[src/rtl/btn_debounce_pulse_pkg.sv]
// Shared definitions for the button debouncer: FSM state encodings and the default
// stability threshold.
package btn_debounce_pulse_pkg;

    localparam int DEFAULT_STABLE_CYCLES = 16;

    typedef enum logic [1:0] {
        IDLE_LOW  = 2'b00,
        WAIT_HIGH = 2'b01,
        IDLE_HIGH = 2'b11,
        WAIT_LOW  = 2'b10
    } debounce_state_t;

    // The debounced level is high while resting high or while qualifying a release.
    function automatic logic is_high_side(input debounce_state_t s);
        return (s == IDLE_HIGH) || (s == WAIT_LOW);
    endfunction

endpackage

[src/rtl/btn_debounce_pulse_sync2.sv]
// Generic two-flop synchroniser for asynchronous inputs; clears to zero on reset.
module sync2 #(
    parameter int WIDTH = 1
) (
    input  logic             clock,
    input  logic             reset,
    input  logic [WIDTH-1:0] d,
    output logic [WIDTH-1:0] q
);

    logic [WIDTH-1:0] s1;

    always_ff @(posedge clock or negedge reset) begin
        if (!reset) begin
            s1 <= '0;
            q  <= '0;
        end else begin
            s1 <= d;
            q  <= s1;
        end
    end

endmodule

[src/rtl/btn_debounce_pulse.sv]
// Debounces a raw button into a clean level plus a one-cycle press pulse that
// serves as the toggle/enable source for the downstream counter.
module btn_debounce_pulse
    import btn_debounce_pulse_pkg::*;
#(
    parameter int STABLE_CYCLES = DEFAULT_STABLE_CYCLES,
    parameter int CNT_W         = $clog2(STABLE_CYCLES)
) (
    input  logic clock,
    input  logic reset,
    input  logic btn_in,
    output logic level_out,
    output logic pulse_out
);

    localparam logic [CNT_W-1:0] CNT_ONE  = CNT_W'(1);
    localparam logic [CNT_W-1:0] CNT_LAST = CNT_W'(STABLE_CYCLES - 1);

    debounce_state_t  state;
    debounce_state_t  state_next;
    logic [CNT_W-1:0] cnt;
    logic [CNT_W-1:0] cnt_next;
    logic             level_next;
    logic             pulse_next;
    logic             s2;

    sync2 #(
        .WIDTH(1)
    ) u_sync (
        .clock(clock),
        .reset(reset),
        .d    (btn_in),
        .q    (s2)
    );

    always_ff @(posedge clock or negedge reset) begin
        if (!reset) begin
            state     <= IDLE_LOW;
            cnt       <= '0;
            level_out <= 1'b0;
            pulse_out <= 1'b0;
        end else begin
            state     <= state_next;
            cnt       <= cnt_next;
            level_out <= level_next;
            pulse_out <= pulse_next;
        end
    end

    // A wait state aborts with no partial credit as soon as the opposite value is seen.
    always_comb begin
        state_next = state;
        cnt_next   = cnt;
        case (state)
            IDLE_LOW: begin
                if (s2) begin
                    state_next = WAIT_HIGH;
                    cnt_next   = CNT_ONE;
                end else begin
                    cnt_next = '0;
                end
            end
            WAIT_HIGH: begin
                if (!s2) begin
                    state_next = IDLE_LOW;
                    cnt_next   = '0;
                end else if (cnt == CNT_LAST) begin
                    state_next = IDLE_HIGH;
                    cnt_next   = '0;
                end else begin
                    cnt_next = cnt + CNT_ONE;
                end
            end
            IDLE_HIGH: begin
                if (!s2) begin
                    state_next = WAIT_LOW;
                    cnt_next   = CNT_ONE;
                end else begin
                    cnt_next = '0;
                end
            end
            WAIT_LOW: begin
                if (s2) begin
                    state_next = IDLE_HIGH;
                    cnt_next   = '0;
                end else if (cnt == CNT_LAST) begin
                    state_next = IDLE_LOW;
                    cnt_next   = '0;
                end else begin
                    cnt_next = cnt + CNT_ONE;
                end
            end
            default: begin
                state_next = IDLE_LOW;
                cnt_next   = '0;
            end
        endcase

        level_next = is_high_side(state_next);
        pulse_next = (state == WAIT_HIGH) && (state_next == IDLE_HIGH);
    end

endmodule

[config.mk]
export PLATFORM = ihp-sg13g2
export DESIGN_NAME = btn_debounce_pulse
export DESIGN_NICKNAME = d
export VERILOG_FILES = /design/src/rtl/btn_debounce_pulse_pkg.sv /design/src/rtl/btn_debounce_pulse_sync2.sv /design/src/rtl/btn_debounce_pulse.sv
export SDC_FILE = /design/constraint.sdc
export NUM_CORES = 1
export LEC_CHECK = 0
export BUFFER_PORTS_ARGS = -buffer_cell sg13g2_buf_1
export CAP_MARGIN = 5
export CORE_AREA = 18 18 81 84
export CTS_BUF_LIST = sg13g2_buf_8
export DETAILED_ROUTE_END_ITERATION = 10
export DIE_AREA = 0 0 99 102
export PLACE_DENSITY_LB_ADDON = 0.2
export SLEW_MARGIN = 15
export SYNTH_ARGS = -nofsm -noshare
export SYNTH_HDL_FRONTEND = slang
export SYNTH_SLANG_ARGS = --single-unit
[constraint.sdc]
create_clock -name clock -period 0.8 [get_ports clock]
set_input_delay 0.24 -clock clock [delete_from_list [all_inputs] [get_ports clock]]
set_output_delay 0.24 -clock clock [all_outputs]
set_load 0.1 [all_outputs]
==> summary.md <==
| Metric | Value |
|---|---|
| Outcome | complete, no violations |
| Total I/O pin count | 5 |
| Well Taps | 0 |
| Final Wtd Congestion | 0.466 |
| Start point of the worst hold path | u_sync.s1$_DFF_PN0_ |
| Wire length the detailed router placed on Metal2 | 451 µm |
| Detailed-route via count | 242 |
| Largest fanout on the critical path | 5 |
| Synth top area share | 67.1% |
| Starting Density | 16.4% |
| Data required time of the critical path | 0.80 ns |
| Post-CTS clock slew at the launch and capture registers of the worst setup and hold paths | 0.02 ns |
| Number of buffers on the longest clock path | 2 |
| Worst Setup Path Type | reg2reg |
| Library cell occupying the most area in the post-synthesis netlist | dfrbpq_1 |
| Share of the yosys chip area belonging to registers | 67.1% |
| Vias in the first global route | 279 |
| Routed Metal4 length | 31 µm |
| Top post-synthesis cells by area | dfrbpq_1 (67%), xnor2_1 (4.4%), xor2_1 (4.4%) |
| Number of maximum-capacitance violations | 0 |
| Power density relative to cell area | 1280 nW/µm² |
| F_max | 1390 MHz |
| Least-Margin Pin Slew | 0.143 ns |
| Synthesized instance count | 29 |
| Critical path endpoint category | register |
| Slowest library cell on the worst path | dfrbpq_1 |
| Share of final-layout standard cells stronger than drive strength 1 | 20.5% |
| Insertion delay of the later-clocked pin in the worst-skew pair | 0.12 ns |
| Predominant post-synthesis flop cell | dfrbpq_1 |
| Overall track demand over capacity in global routing | 1.68% |
| Gates resized, CTS repair | 0 |
| First-pass iteration count of the detailed router | 2 |
| Type of element launching the critical path | register |
| Overflow left after global routing | 0 |
| Total Power | 0.00106 W |
| RSZ-0062 raised after global routing | false |
| Max-fanout violation count | 0 |
| Largest stage delay on the critical path | 0.23 ns |
| Yosys warnings | 1 |
| Setup tns final | 0 ns |
| Starting DRC count in detailed routing | 29 |
| Via-per-instance ratio | 6.21 |
| Fin nets | 43 |
| Top cell types by occurrence after synthesis | dfrbpq_1 (9), nor2_1 (3), a21oi_1 (2), xnor2_1 (2), xor2_1 (2) |
| Detailed placer's ending HPWL | 675 µm |
| Pin count of the biggest net entering global routing | 7 |
| Std-Cell Rows | 17 |
| H-tree levels | 1 |
| Worst Setup SP | cnt[0]$_DFF_PN0_ |
| Final ANT Viol Nets | 0 |
| Inserted Clock Buffers | 3 |
| Critical path data arrival time | 0.73 ns |
| Final Cycle Share | 90.2% |
| Overall die height | 102 µm |
| Number of nets produced by synthesis | 32 |
| Static power due to leakage | 204 nW |
| Final-report setup violation count | 0 |
| Total DRC errors in the routed layout | 0 |
| Number of hold buffers added after CTS | 0 |
| Avg Inst Size Synth | 22.6 µm² |
| Clock root buffer | buf_8 |
| DR WL Metal3 | 415 µm |
| Library cells used by synthesis | 16 |
| Port-buffer cells | 4 |
| Number of clock sinks | 9 |
| Final hold violation count | 0 |
| Ordered cell list for the critical path | nand4_1, o21ai_1, a21oi_1 |
| Post-Syn Area | 657 µm² |
| Worst clock skew | 0.000334 ns |
| Post-layout util | 20.6% |
| Routed len/inst | 23.0 µm |
| Area enclosed by the die boundary | 10100 µm² |
| Synthesis-stage register bit count | 9 |
| Worst min-delay path category | reg2reg |
| Initial antenna violation count | 0 |
| Die W | 99 µm |
| Slew margin rel. | 94.3% |
| Worst vdd rail ir drop | 0.00170 V |
| N_diodes | 0 |
| TritonCTS clock tree | done |
| Synth-to-layout area growth | 26.0% |
| Global-route wire length before repair | 1660 µm |
| Area of the core region | 4010 µm² |
| Final-layout fill cell count | 280 |
| Number of max-slew violations in the final report | 0 |
| Total Routed Length | 898 µm |
| Clock period minus worst slack | 0.722 ns |
| Setup bufs post-CTS | 0 |
| Most repeated cell in the gate-level netlist after synthesis | dfrbpq_1 |
| R2R Path Start | cnt[0]$_DFF_PN0_ |
## final cells by class
cell class,instances,area [µm²],area share (%)
timing repair buffer,6,92.5,11.2
clock inverter,1,5.44,0.658
sequential,9,443,53.5
inverter,1,5.44,0.658
multi-input combinational,19,210,25.4
clock buffer,3,70.8,8.55
## per-layer routing
layer | global-route usage, % | up-vias | share of wire, %
Metal1 | - | 127 | -
Metal2 | 4.42 | 109 | 50
Metal3 | 2.49 | 6 | 46
Metal4 | 0 | 0 | 3.5
Metal5 | 0 | - | 0
## stage by stage
stage | instance area, µm² | setup slack (ns) | instances | hold slack (ns)
after floorplan | 659 | 0.0261 | 29 | 0.184
after global placement | 751 | 0.103 | 35 | 0.190
after detailed placement | 751 | 0.0971 | 35 | 0.187
after CTS | 827 | 0.0766 | 39 | 0.194
after global routing | 827 | 0.00412 | 39 | 0.192
final | 827 | 0.0784 | 39 | 0.194
## critical path: cells and delay by family (launching register included)
kind,cells,cell delay (ns)
compound gates,2,0.21
flops,1,0.23
simple gates,1,0.17
## registers in the layout (all words and copies together) (netlist names)
| signal | count |
|---|---|
| state | 2 |
| cnt | 4 |
| u_sync.q | 1 |
| pulse_out | 1 |
| u_sync.s1 | 1 |
## power breakdown
group / switching [W] / internal, W / total (W)
clock network: 0.000123 / 0.000279 / 0.000402
logic: 0.0000146 / 0.0000163 / 0.0000308
registers: 0.00000940 / 0.000620 / 0.000630
## placed cells by master (no fill, tap or decap), types with 2 or more instances in the layout
cell | netlist | routed
buf_8 | 0 | 6
dfrbpq_1 | 9 | 8
a21oi_1 | 2 | 2
nor2_1 | 3 | 3
inv_1 | 1 | 2
buf_1 | 0 | 3
xnor2_1 | 2 | 2
xor2_1 | 2 | 2
## path summary, 6_finish.rpt
path                                      end  slack [ns]  depth (start not counted)
max in group asynchronous  state[0]$_DFF_PN0_        0.31                          2
max reg2reg                state[1]$_DFF_PN0_        0.08                          3
min reg2reg                u_sync.q$_DFF_PN0_        0.19                          0
max                        state[1]$_DFF_PN0_        0.08                          3
min in group asynchronous    cnt[2]$_DFF_PN0_        0.38                          1
min                        u_sync.q$_DFF_PN0_        0.19                          0
## cell families after synthesis
| group | Yosys count | share of synthesized area, % |
|---|---|---|
| buf+inv | 1 | 0.829 |
| simple gates | 10 | 14.6 |
| compound gates | 4 | 5.80 |
| xor+xnor | 4 | 8.84 |
| mux | 1 | 2.76 |
| flops | 9 | 67.1 |
No activity file was read; power rests on OpenSTA's default activity.
